$ cat src/rtl/regfile_write_sched.sv
// -----------------------------------------------------------------------------
// regfile_write_sched
//
// Owns the single write port of the register file. Arbitrates between two
// writeback requesters, A (execute) and B (load/memory), and runs a hardware
// clear walk that zeroes every register after reset or on request.
//
// Ports
//   clk               in   1       clock, single domain
//   sync_rst          in   1       synchronous reset, active-high, beats clk_en
//   clk_en            in   1       global clock enable; all state holds while low
//   a_req/a_addr/a_data in         requester A write request
//   a_ack             out  1       A accepted this cycle (combinational)
//   b_req/b_addr/b_data in         requester B write request
//   b_ack             out  1       B accepted this cycle (combinational)
//   clear_req         in   1       pulse: zero the whole register file
//   busy              out  1       high while the clear walk is running
//   rf_write_address  out  ADDR_W  registered regfile write address
//   rf_write_data     out  DATA_W  registered regfile write data
//   rf_write_en       out  1       registered regfile write enable
// -----------------------------------------------------------------------------
module regfile_write_sched #(
    parameter int ADDR_W = 4,
    parameter int DATA_W = 8,
    parameter int RR_EN  = 1
) (
    input  logic              clk,
    input  logic              sync_rst,
    input  logic              clk_en,
    input  logic              a_req,
    input  logic [ADDR_W-1:0] a_addr,
    input  logic [DATA_W-1:0] a_data,
    output logic              a_ack,
    input  logic              b_req,
    input  logic [ADDR_W-1:0] b_addr,
    input  logic [DATA_W-1:0] b_data,
    output logic              b_ack,
    input  logic              clear_req,
    output logic              busy,
    output logic [ADDR_W-1:0] rf_write_address,
    output logic [DATA_W-1:0] rf_write_data,
    output logic              rf_write_en
);

    typedef enum logic {
        CLEAR,
        RUN
    } state_t;

    localparam logic [ADDR_W-1:0] CNT_ONE = ADDR_W'(1);

    state_t            state;
    logic [ADDR_W-1:0] clr_cnt;
    logic              rr_pref;   // 0 = A preferred on a tie, 1 = B

    logic              grant_ok;
    logic              pick_b;
    logic [ADDR_W-1:0] sel_addr;
    logic [DATA_W-1:0] sel_data;

    assign busy = (state == CLEAR);

    // NOTE: every signal driven here gets a default first so no latch is inferred.
    always_comb begin
        grant_ok = 1'b0;
        pick_b   = 1'b0;
        a_ack    = 1'b0;
        b_ack    = 1'b0;
        sel_addr = a_addr;
        sel_data = a_data;

        // clear_req beats both requesters; nothing is granted while held in reset.
        grant_ok = (state == RUN) && clk_en && !clear_req && !sync_rst;
        // B wins when alone, or on a tie when round-robin currently favours B.
        pick_b   = b_req && (!a_req || ((RR_EN != 0) && rr_pref));
        a_ack    = grant_ok && a_req && !pick_b;
        b_ack    = grant_ok && b_req && pick_b;
        if (pick_b) begin
            sel_addr = b_addr;
            sel_data = b_data;
        end
    end

    // NOTE: sequential state uses non-blocking assignments so every register
    // samples the pre-edge values of the others.
    always_ff @(posedge clk) begin
        if (sync_rst) begin
            state            <= CLEAR;
            clr_cnt          <= '0;
            rr_pref          <= 1'b0;
            rf_write_en      <= 1'b0;
            rf_write_address <= '0;
            rf_write_data    <= '0;
        end else if (clk_en) begin
            case (state)
                CLEAR: begin
                    rf_write_en      <= 1'b1;
                    rf_write_address <= clr_cnt;
                    rf_write_data    <= '0;
                    clr_cnt          <= clr_cnt + CNT_ONE;
                    if (clr_cnt == '1) begin
                        state <= RUN;
                    end
                end
                RUN: begin
                    if (clear_req) begin
                        state       <= CLEAR;
                        clr_cnt     <= '0;
                        rf_write_en <= 1'b0;
                    end else if (a_ack || b_ack) begin
                        rf_write_address <= sel_addr;
                        rf_write_data    <= sel_data;
                        // Register 0 is hard-zero: the grant is consumed but not written.
                        rf_write_en      <= (sel_addr != '0);
                        // After a grant the other side is preferred; fixed at A otherwise.
                        rr_pref          <= (RR_EN != 0) && a_ack;
                    end else begin
                        rf_write_en <= 1'b0;
                    end
                end
                default: begin
                    state <= CLEAR;
                end
            endcase
        end
    end

endmodule
$ cat config.mk
export PLATFORM = asap7
export DESIGN_NAME = regfile_write_sched
export DESIGN_NICKNAME = d
export VERILOG_FILES = /design/src/rtl/regfile_write_sched.sv
export SDC_FILE = /design/constraint.sdc
export NUM_CORES = 1
export LEC_CHECK = 0
export BUFFER_PORTS_ARGS = -buffer_cell BUFx4_ASAP7_75t_R
export CAP_MARGIN = 20
export CORE_ASPECT_RATIO = 0.8
export CORE_MARGIN = 1.2
export CORE_UTILIZATION = 54
export CORNER = TC
export DETAILED_ROUTE_END_ITERATION = 16
export PLACE_DENSITY_LB_ADDON = 0.12
export SLEW_MARGIN = 20
export SYNTH_ARGS = -nofsm -noshare
export SYNTH_HDL_FRONTEND = slang
export SYNTH_SLANG_ARGS = --single-unit
$ cat constraint.sdc
# times in ps, capacitances in fF
create_clock -name clk -period 460 [get_ports clk]
set_input_delay 92 -clock clk [delete_from_list [all_inputs] [get_ports clk]]
set_output_delay 92 -clock clk [all_outputs]
set_load 2 [all_outputs]
Word level (Yosys, flattened, before mapping). Cells that the tools add are included.

Register bits: 19. Bits of input ports: 30. Output and inout bits: 16. Logic and storage cells: 47.

Add/subtract/negate cells: 1. Equality and inequality tests: 4. Multiplexer cells: 16. Bitwise logic cells: 2. Reductions and logical operators: 18.

Operators with widths (number): 8-bit 2-to-1 mux (3); 4-bit 2-to-1 mux (4); 4-bit one-hot mux with 2 select lines (2); 8-bit one-hot mux with 2 select lines (1); 1-bit logical AND (8); 4-bit by 1-bit adder with 4-bit output, second input constant (1); 4-bit == test, second input constant (1); 1-bit zero test (4); 1-bit 2-to-1 mux (4); 2-bit != test, second input constant (2); 1-bit one-hot mux with 2 select lines (2); 4-bit AND reduction (1); 4-bit nonzero test (1); 3-bit AND reduction (1); 1-bit logical OR (2); 2-bit by 1-bit != test with 1-bit output, second input constant (1); 1-bit NOT (2); 2-bit AND reduction (1).

Longest topological paths before layout. Gate-level depths: netlist of run 1.

Depth in word-level cells: 9. Depth in mapped cells: 6. Depth with buffers taken out: 4.

Worst setup path before layout of run 1. Ideal clock, no wire load.

Kind: input to output. Start point: in sync_rst. End point: out a_ack. Arrival time: 194.1 ps. Data required time: 368.0 ps. Path slack: 173.9 ps. Stages on the path: 4. Path buffers: 1. Cells stage by stage: BUFx6f NOR2x1 AND3x1 AND3x2.

Word-level cells in the longest chain between the ends: 4.

Ends and longest elaborated chain: from (decl) (line 28) `input logic sync_rst,`; 1-bit zero test (line 73) `grant_ok = (state == RUN) && clk_en && !clear_req && !sync_rst;`; 1-bit logical AND (line 73); 1-bit logical AND (2 in a row) (line 76) `a_ack = grant_ok && a_req && !pick_b;`; to (decl) (line 33) `output logic a_ack,`.

No other way between the ends.

Worst setup path in the final report of run 1.
Start point: reg rr_pref. End point: out a_ack.

Word-level cells in the longest chain between the ends: 4.

Ends and longest elaborated chain: from (decl) (line 54) `logic rr_pref;`; from (signal assigned) (line 116) `rr_pref <= (RR_EN != 0) && a_ack;`; 1-bit logical OR (line 75) `pick_b = b_req && (!a_req || ((RR_EN != 0) && rr_pref));`; 1-bit logical AND (line 75); 1-bit zero test (line 76); 1-bit logical AND (line 76).

No other way between the ends.

==> out/metrics.csv, run 1 <==
stage;metric;value;unit
setup_path;cp_num_cells;4;
route;drc;0;
power;pwr_density_cell;4390;nW/um2
setup_path;crit_fanout;15;
floorplanning;num_io_pins;46;
global_routing;grt.overflow.total;0;
cells_and_area;diodes;0;
setup_path;cp-end-kind;output port;
logic_synthesis;ys_seq_elements;19;
cells_and_area;drive_above_1_share;45.7;%
route;m4WireLength;41;um
setup_path;crit_start;rr_pref$_SDFFE_PP0P_;
timing;max-slew-margin-rel;67.2;%
floorplanning;core_area;28.0;um2
cells_and_area;area_growth;29.6;%
clock_tree;clk_pin_slew;33;ps
route;avgRoutedWirePerCell;1.73;um
route;avgViaCountPerCell;6.70;
setup_path;crit_buf_inv;1;
cells_and_area;stdcell_count;207;
floorplanning;start_util;58.4;%
clock_tree;cts_buffers;3;
route;postRouteAntennaNets;0;
clock_tree;clock_latency;47;ps
logic_synthesis;synth-seq-area-share;33.9;%
logic_synthesis;synthTopCellsByCount;INVx1 (20), DFFHQNx1 (19), AO21x1 (12);
global_routing;first_global_vias;1405;
timing;skew;3.94;ps
clock_tree;post-cts-setup-buffers;0;
clock_tree;cts_buffer_depth;2;
floorplanning;dieArea;62.6;um2
global_routing;grtUsageTotal;7.20;%
timing;whs;62.6;ps
route;drtIter0Drc;41;
logic_synthesis;yosysUniqueCellTypes;28;
clock_tree;clock_tree.htree_level_count;1;
timing;setup_viol;0;
logic_synthesis;syn_area_per_cell;0.121;um2
timing;max_freq;2.77;GHz
clock_tree;cts_tree;built;
placed_design;globalplace.congestion;0.518;
timing;hold_viol;0;
logic_synthesis;synth.largest_area_cell;DFFHQNx1;
placed_design;post-place-cells;203;
logic_synthesis;postSynth.asyncResetShare;0;%
setup_path;worstSetupPathType;reg2out;
cells_and_area;fin_util;75.6;%
timing;fin_ws;99.5;ps
power;irDropWorstVdd;1.04;mV
logic_synthesis;synthCells;135;
route;dr.pass1.iters;3;
setup_path;r2r_end;rf_write_address[2]$_SDFFE_PP0P_;
setup_path;endpoint;a_ack;
clock_tree;cts_resized;0;
route;vias;1386;
route;routedLengthm2;130;um
global_routing;grt_pass1_wl;583;um
setup_path;ff2ff_path_depth;4;
logic_synthesis;syn_area;16.3;um2
logic_synthesis;yosysMostFrequentCell;INVx1;
cells_and_area;nNetsFinal;204;
placed_design;hpwlAfterDp;287;um
setup_path;r2r-start;rr_pref$_SDFFE_PP0P_;
floorplanning;die_h;7.32;um
clock_tree;cts_hold_buf;0;
timing;min_period;360;ps
floorplanning;rows;17;
route;wirelength;359;um
logic_synthesis;syn_nets;165;
logic_synthesis;ys_warn_count;1;
setup_path;arrival;269;ps
setup_path;cpMaxStageDelayCell;DFFHQNx1;
setup_path;ff2ff_setup_slack;224;ps
setup_path;cp_top_family;simple AND/OR/NAND/NOR gates;
timing;fin_crit_sh;78.4;%
timing;rsz0062_at_grt;false;
route;wl_m3;155;um
floorplanning;die-width;8.55;um
power;leakage;20.8;nW
logic_synthesis;synthFlopType;DFFHQNx1;
placed_design;port_buffers;45;
logic_synthesis;synth_top_area_share;33.9;%
logic_synthesis;yosys-top-cells-area;DFFHQNx1 (34%), AO32x2 (8.0%), AO21x1 (6.4%), AND3x1 (5.4%), INVx1 (5.4%);
setup_path;worst_setup_path_start_kind;flop;
timing;tns;0;ps
worst_hold_path;hp-class;in2reg;
timing;worst_pin_slew;105;ps
placed_design;pre_cts_ws;109;ps
clock_tree;cts.sinks;19;
setup_path;cpPeakStageDelay;72;ps
timing;slew_violations;0;
setup_path;path_cells;NAND2x2 > NAND2x1 > AND3x2 > BUFx4;
clock_tree;cts_root_buf;BUFx2;
run;cap_violations;0;
run_status;status;complete, no violations;
setup_path;required;368;ps
global_routing;grt_max_degree;19;
==> logic make-up (layout without fill, tap and decap cells) <==
logic type | count (synthesis) | in the layout | synth area share (%)
and+or+nand+nor | 41 | 41 | 23.7
DFF | 19 | 19 | 33.9
buffers and inverters | 32 | 70 | 12.2
AOI/OAI and AO/OA | 43 | 43 | 30.2
==> flip-flops by register name, indices dropped and copies added (netlist names) <==
name and cells:
rf_write_en 1, state 1, rr_pref 1, clr_cnt 4
rf_write_data 8, rf_write_address 4
==> cell usage in the layout (no fill, tap or decap), drive strengths merged <==
cell type  instances
BUF               50
INV               20
DFFHQN            19
AO21              13
AND3              11
AO32              11
NAND2             10
OA21               5
AND2               5
AOI21              5
AND4               5
AO221              4
OR4                3
OR3                3
OR2                2
OA211              2
NOR2               1
OAI22              1
OR5                1
AOI211             1
OAI21              1
==> metrics by stage <==
stage / cell area (um2) / power [mW]
CTS: 21.2 / 0.0929
finish: 21.2 / 0.0929
detailed placement: 20.9 / 0.0709
global route: 21.2 / 0.0955
floorplan: 16.3 / 0.0638
global placement: 20.9 / 0.0707
==> how the worst min path moves through the flow <==
stage | from | end | slack (ps) | cells past startpoint
final | sync_rst | clr_cnt[3]$_SDFFE_PP0P_ | 63 | 2
after global routing | sync_rst | state$_SDFFE_PP0P_ | 61 | 2
after CTS | sync_rst | clr_cnt[3]$_SDFFE_PP0P_ | 62 | 2
after detailed placement | rf_write_address[1]$_SDFFE_PP0P_ | rf_write_address[1]$_SDFFE_PP0P_ | 68 | 2
after global placement | rf_write_address[1]$_SDFFE_PP0P_ | rf_write_address[1]$_SDFFE_PP0P_ | 69 | 2
after floorplan | rf_write_data[1]$_SDFFE_PP0P_ | rf_write_data[1]$_SDFFE_PP0P_ | 70 | 2
==> report_power, final <==
group / switching [mW] / total (mW) / internal [mW] / leakage (nW)
clock network: 0.0153 / 0.0242 / 0.00889 / 0.273
logic: 0.00787 / 0.0184 / 0.0105 / 16.4
registers: 0.000939 / 0.0504 / 0.0494 / 4.18
==> routing by layer <==
layer  part of all wire, %  vias to the layer above  global-route usage, %
M6                       0                        0                      0
M7                       0                        -                      0
M3                      43                      109                   13.8
M4                      11                       28                   3.75
M1                       -                      558                      -
M5                     8.6                        0                   3.47
M2                      36                      691                   14.3
==> final cells by class <==
cell class	instances	area, um2
clock buffer	4	0.292
fill	152	6.82
inverter	20	0.875
multi-input combinational	84	8.81
sequential	19	5.54
tap	34	0.991
timing repair buffer	46	4.68
Power figures use the tool's default switching activity.
==> run 2, diff against run 1 <==
ABC_AREA = 1   (was unset)
CORE_UTILIZATION = 47   (was 54)
clock period = 314 ps   (was 460 ps; I/O delays follow)
==> run 2 against run 1 <==
- final area rose by 20%
- die area increased by 26%
- critical endpoint unchanged
- critical path type unchanged
- wire length decreased by 1.9%
==> out/metrics.csv, run 2 <==
stage;metric;value;unit;change
clock_tree;cts_buffer_depth;2;;unchanged
floorplanning;die-width;9.62;um;+13%
power;switchingPower;0.0522;mW;+120%
setup_path;worst_setup_path_start_kind;flop;;
setup_path;r2r_end;rf_write_data[2]$_SDFFE_PP0P_;;
cells_and_area;diodes;0;;unchanged
logic_synthesis;syn_area;19.6;um2;+20%
run;cap_violations;0;;unchanged
logic_synthesis;yosysMostFrequentCell;INVx1;;
clock_tree;cts_tree;built;;
clock_tree;post-cts-setup-buffers;0;;unchanged
power;leakage;23.2;nW;+12%
route;postRouteAntennaNets;0;;unchanged
setup_path;arrival;235;ps;-33 ps
cells_and_area;largest_register;rf_write_data;;
floorplanning;core_area;38.5;um2;+37%
logic_synthesis;synth-seq-area-share;28.3;%;-5.6 points
worst_hold_path;hp-start;sync_rst;;
placed_design;globalplace.congestion;0.512;;-1.1%
timing;whs;47.7;ps;-14.9 ps
logic_synthesis;postSynth.asyncResetShare;0;%;unchanged
worst_hold_path;holdPathEnd;rf_write_address[0]$_SDFFE_PP0P_;;
power;intPower;0.122;mW;+77%
route;dr.pass1.iters;1;;-2
logic_synthesis;yosysUniqueCellTypes;25;;-11%
timing;fin_ws;16.1;ps;-83.4 ps
timing;rsz0062_at_grt;false;;
global_routing;grt.overflow.total;0;;unchanged
logic_synthesis;ys_seq_elements;19;;unchanged
power;power;0.174;mW;+87%
logic_synthesis;syn_area_per_cell;0.117;um2;-3.0%
logic_synthesis;yosys-top-cells-area;DFFHQNx1 (28%), AOI21x1 (12%), OAI21x1 (11%), NAND2x1 (10%), INVx1 (8.0%);;
placed_design;pre_cts_ws;42.5;ps;-66.1 ps
timing;skew;3.60;ps;-0.338 ps
power;clkPwrFrac;26.3;%;+0.3 points
timing;setup_viol;0;;unchanged
clock_tree;clock_latency;46;ps;about the same
cells_and_area;final_common_cell;BUFx4;;
setup_path;worstSetupPathType;reg2out;;
clock_tree;clock_tree.htree_level_count;1;;unchanged
global_routing;first_global_vias;1442;;+2.6%
timing;min_period;298;ps;
global_routing;grt_pass1_wl;597;um;+2.4%
cells_and_area;reg_top3;rf_write_data (8), clr_cnt (4), rf_write_address (4);;
global_routing;grtUsageTotal;5.90;%;-1.3 points
cells_and_area;largest_reg_flops;8;;unchanged
setup_path;ff2ff_path_depth;7;;+3
global_routing;grt_max_degree;16;;-3
cells_and_area;drive_above_1_share;39.1;%;-6.6 points
logic_synthesis;synthTopCellsByCount;INVx1 (36), NAND2x1 (23), AOI21x1 (20);;
power;pwr_density_cell;6870;nW/um2;+57%
timing;worst_pin_slew;61.1;ps;-43.8 ps
floorplanning;dieArea;78.7;um2;+26%
logic_synthesis;synthFlopType;DFFHQNx1;;
floorplanning;start_util;50.9;%;-7.4 points
floorplanning;rows;20;;+3
timing;max-slew-margin-rel;80.9;%;+14 points
floorplanning;num_io_pins;46;;unchanged
worst_hold_path;hp-class;in2reg;;
route;drtIter0Drc;0;;-100%
setup_path;cp-end-kind;output port;;
route;drc;0;;unchanged
timing;slew_violations;0;;unchanged
power;seqPwrFrac;43.9;%;-10 points
logic_synthesis;synth.largest_area_cell;DFFHQNx1;;
clock_tree;cts_hold_buf;0;;unchanged
logic_synthesis;synth_top_area_share;28.3;%;-5.6 points
cells_and_area;nNetsFinal;246;;+21%
cells_and_area;fill_cells;227;;+49%
setup_path;ff2ff_setup_slack;64;ps;-161 ps
power;switching_share;30.0;%;+4.1 points
placed_design;hpwlAfterDp;312;um;+8.6%
timing;tns;0;ps;unchanged
floorplanning;die_h;8.18;um;+12%
logic_synthesis;syn_nets;197;;+19%
worst_hold_path;hold_depth;4;;+2
placed_design;port_buffers;45;;unchanged
timing;hold_viol;0;;unchanged
route;wirelength;352;um;-1.9%
timing;max_freq;3.36;GHz;
timing;fin_crit_sh;94.9;%;
clock_tree;cts_root_buf;BUFx2;;
clock_tree;cts.sinks;19;;unchanged
cells_and_area;fin_util;65.8;%;-9.8 points
cells_and_area;final_cell_mix;BUFx4 (45), INVx1 (36), NAND2x1 (23);;
logic_synthesis;ys_warn_count;1;;unchanged
logic_synthesis;synthCells;167;;+24%
setup_path;crit_fanout;5;;-10
setup_path;required;251;ps;-117 ps
run_status;status;complete, no violations;;
setup_path;r2r-start;rr_pref$_SDFFE_PP0P_;;
power;pwr-share-comb;29.7;%;+9.9 points
cells_and_area;area_growth;29.1;%;
route;avgRoutedWirePerCell;1.38;um;-20%
clock_tree;clk_pin_slew;33;ps;about the same
clock_tree;cts_buffers;3;;unchanged
clock_tree;cts_resized;0;;unchanged
route;vias;1407;;+1.5%
power;irDropWorstVdd;2.08;mV;+99%
route;avgViaCountPerCell;5.52;;-18%
-- run 2: cell count changes after synthesis, sizes merged, moves of 8 or more --
cell	before	now
AO21	13	3
INV	20	40
NAND2	10	31
AOI21	5	20
OAI21	1	19
AND3	11	3
AO32	11	0
-- run 2: power by group through the flow --
stage	logic [mW]	registers (mW)	clock network, mW
2_1_floorplan	0.0363	0.0796	0
3_3_place_gp	0.0515	0.0796	0
3_5_place_dp	0.0521	0.0797	0
4_1_cts	0.0522	0.0765	0.0462
5_1_grt	0.0544	0.0766	0.0488
6_report	0.0518	0.0765	0.0458
-- run 2: cell type report --
type | count | area [um2] | share of cell area (%)
multi-input combinational | 102 | 11.2 | 44.2
sequential | 19 | 5.54 | 21.9
timing repair buffer | 50 | 5.09 | 20.1
inverter | 40 | 1.91 | 7.54
tap | 40 | 1.17 | 4.61
clock buffer | 4 | 0.423 | 1.67
-- run 2: critical path: stages, from the launching register on --
cell and delay (ps):
DFFHQNx1 70, AND2x4 30, NOR2x2 15, INVx1 16, AND3x1 30, BUFx4 28
-- run 2: how the worst max path moves through the flow --
stage,startpoint,cells after the start,to
finish,rr_pref$_SDFFE_PP0P_,5,a_ack
global route,rr_pref$_SDFFE_PP0P_,5,a_ack
CTS,rr_pref$_SDFFE_PP0P_,5,a_ack
detailed placement,sync_rst,9,rf_write_data[7]$_SDFFE_PP0P_
global placement,sync_rst,9,rf_write_data[7]$_SDFFE_PP0P_
floorplan,state$_SDFFE_PP0P_,9,rf_write_data[2]$_SDFFE_PP0P_
-- run 2: cells by family after synthesis --
| logic type | Yosys count | share of synthesized area, % |
|---|---|---|
| simple gates | 51 | 27.5 |
| compound gates | 50 | 28.8 |
| buf+inv | 46 | 14.6 |
| flops | 19 | 28.3 |
| xor+xnor | 1 | 0.818 |
-- run 2: metrics by stage --
stage | cells | instance area (um2)
CTS | 255 | 25.3
global placement | 251 | 24.9
finish | 255 | 25.3
floorplan | 167 | 19.6
detailed placement | 251 | 24.9
global route | 255 | 25.3
-- run 2: metal layers --
| metal | wire length (um) | track usage (%) |
|---|---|---|
| M7 | 0 | 0 |
| M6 | 0 | 0 |
| M5 | 28 | 2.87 |
| M4 | 35 | 3.40 |
| M3 | 151 | 10.5 |
| M2 | 137 | 12.5 |
==> run 3, diff against run 2 <==
CORE_MARGIN = 0.75   (was 1.2)
SLEW_MARGIN = unset   (was 20)
==> run 3 against run 2 <==
- sequential power about the same
- cell count up 0.78%
- worst setup slack better by 2.5 ps
- largest power group unchanged
==> out/metrics.csv, run 3 (synthesized netlist as in run 2, its figures left out) <==
stage;metric;value;unit;change
timing;worst_pin_slew;58.0;ps;-3.08 ps
cells_and_area;final_cell_mix;BUFx4 (45), INVx1 (36), NAND2x1 (23);;
power;leakage;23.2;nW;unchanged
power;intPower;0.122;mW;about the same
setup_path;arrival;233;ps;-2 ps
setup_path;cpPeakStageDelay;69;ps;about the same
clock_tree;cts_tree;built;;
placed_design;hpwlAfterDp;288;um;-7.8%
power;pwr_density_cell;6860;nW/um2;-0.13%
cells_and_area;fill_cells;238;;+4.8%
clock_tree;cts_hold_buf;0;;unchanged
run;cap_violations;0;;unchanged
global_routing;grt_pass1_wl;584;um;-2.2%
timing;max_freq;3.39;GHz;+0.83%
cells_and_area;stdcell_count;257;;+0.78%
placed_design;port_buffers;45;;unchanged
worst_hold_path;hp-class;in2reg;;
timing;max-slew-margin-rel;81.9;%;+0.96 points
route;drtIter0Drc;13;;+13
floorplanning;dieArea;63.5;um2;-19%
route;postRouteAntennaNets;0;;unchanged
setup_path;cp-end-kind;output port;;
global_routing;grt.overflow.total;0;;unchanged
worst_hold_path;holdPathEnd;rf_write_address[2]$_SDFFE_PP0P_;;
worst_hold_path;hold_depth;4;;unchanged
setup_path;r2r-start;rr_pref$_SDFFE_PP0P_;;
setup_path;cpMaxStageDelayCell;DFFHQNx1;;
power;irDropWorstVdd;2.09;mV;+0.37%
cells_and_area;area_growth;29.4;%;
timing;rsz0062_at_grt;false;;
floorplanning;start_util;48.2;%;-2.8 points
setup_path;crit_fanout;5;;unchanged
floorplanning;rows;21;;+5.0%
setup_path;worst_setup_path_start_kind;flop;;
setup_path;ff2ff_path_depth;7;;unchanged
clock_tree;clock_tree.htree_level_count;1;;unchanged
route;dr.pass1.iters;2;;+1
power;switching_share;30.1;%;+0.070 points
timing;slew_violations;0;;unchanged
global_routing;grt_max_degree;16;;unchanged
cells_and_area;nNetsFinal;246;;unchanged
setup_path;cp_top_family;simple AND/OR/NAND/NOR gates;;
cells_and_area;diodes;0;;unchanged
cells_and_area;largest_register;rf_write_data;;
setup_path;ff2ff_setup_slack;66;ps;+2 ps
timing;setup_viol;0;;unchanged
power;pwr-share-comb;29.6;%;about the same
global_routing;grtUsageTotal;7.14;%;+1.2 points
setup_path;worstSetupPathType;reg2out;;
route;avgRoutedWirePerCell;1.25;um;-9.5%
route;vias;1373;;-2.4%
clock_tree;clk_pin_slew;34;ps;about the same
clock_tree;cts_root_buf;BUFx2;;
route;avgViaCountPerCell;5.34;;-3.2%
route;drc;0;;unchanged
clock_tree;cts_buffer_depth;2;;unchanged
clock_tree;cts.sinks;19;;unchanged
route;wirelength;321;um;-8.8%
timing;tns;0;ps;unchanged
setup_path;crit_start;rr_pref$_SDFFE_PP0P_;;
placed_design;post-place-cells;253;;+0.80%
global_routing;first_global_vias;1470;;+1.9%
power;seqPwrFrac;43.9;%;about the same
cells_and_area;reg_top3;rf_write_data (8), clr_cnt (4), rf_write_address (4);;
clock_tree;post-cts-setup-buffers;0;;unchanged
timing;skew;3.73;ps;+0.125 ps
clock_tree;clock_latency;46;ps;about the same
setup_path;r2r_end;rf_write_address[0]$_SDFFE_PP0P_;;
worst_hold_path;hp-start;sync_rst;;
placed_design;globalplace.congestion;0.519;;+1.3%
run_status;status;complete, no violations;;
floorplanning;die_h;7.28;um;-11%
cells_and_area;largest_reg_flops;8;;unchanged
timing;min_period;295;ps;-2.47 ps
clock_tree;cts_resized;0;;unchanged
timing;fin_crit_sh;94.1;%;-0.79 points
cells_and_area;final_common_cell;BUFx4;;
timing;hold_viol;0;;unchanged
clock_tree;cts_buffers;3;;unchanged
floorplanning;core_area;40.7;um2;+5.8%
setup_path;crit_buf_inv;2;;unchanged
power;switchingPower;0.0524;mW;+0.33%
power;power;0.174;mW;about the same
setup_path;required;251;ps;about the same
floorplanning;num_io_pins;46;;unchanged
cells_and_area;drive_above_1_share;39.1;%;unchanged
floorplanning;die-width;8.72;um;-9.4%
power;clkPwrFrac;26.5;%;+0.2 points
setup_path;path_cells;AND2x4 > NOR2x2 > INVx1 > AND3x1 > BUFx4;;
run 3: area by class of cell:
cell class / count / area [um2] / share of cell area [%]
Tap cell: 42 / 1.22 / 4.82
Inverter: 40 / 1.91 / 7.52
Sequential cell: 19 / 5.54 / 21.8
Multi-Input combinational cell: 102 / 11.2 / 44.1
Clock buffer: 4 / 0.423 / 1.67
Timing Repair Buffer: 50 / 5.09 / 20.0
run 3: worst max path at each step:
stage,end,slack (ps),cells past startpoint
after floorplan,rf_write_data[2]$_SDFFE_PP0P_,63,9
after global placement,rf_write_address[0]$_SDFFE_PP0P_,47,9
after detailed placement,rf_write_address[0]$_SDFFE_PP0P_,42,9
after CTS,a_ack,17,5
after global routing,a_ack,7,5
final,a_ack,19,5
run 3: worst reg2reg max path, stage by stage, from the launching register on:
cell,delay (ps)
DFFHQNx1,68
AND2x4,34
NOR2x2,15
OAI21x1,20
NAND2x2,35
BUFx6f,35
OAI21x1,16
AOI21x1,13
run 3: power groups by stage:
| stage | combinational (mW) | clock (mW) | sequential [mW] |
|---|---|---|---|
| 2_1_floorplan | 0.0363 | 0 | 0.0796 |
| 3_3_place_gp | 0.0514 | 0 | 0.0796 |
| 3_5_place_dp | 0.0519 | 0 | 0.0797 |
| 4_1_cts | 0.0520 | 0.0469 | 0.0765 |
| 5_1_grt | 0.0543 | 0.0494 | 0.0766 |
| 6_report | 0.0516 | 0.0462 | 0.0765 |
run 3: metrics by stage:
step | cell area (um2) | setup slack, ps | hold WS [ps] | util (%)
2_1_floorplan | 19.6 | 62.9 | 62.6 | -
3_3_place_gp | 25.0 | 47.1 | 64.6 | 61.3
3_5_place_dp | 25.0 | 42.2 | 64.5 | 61.3
4_1_cts | 25.4 | 17.0 | 43.5 | 62.3
5_1_grt | 25.4 | 7.44 | 42.6 | 62.3
6_report | 25.4 | 18.6 | 45.5 | 62.3
run 3: layer usage:
metal	vias up	wire length, um	part of all wire [%]	GRT usage (%)
M4	28	28	8.7	3.68
M3	57	151	47	14.8
M6	0	0	0	0
M5	0	12	3.7	2.08
M2	679	129	40	14.3
M7	-	0	0	0
M1	609	-	-	-
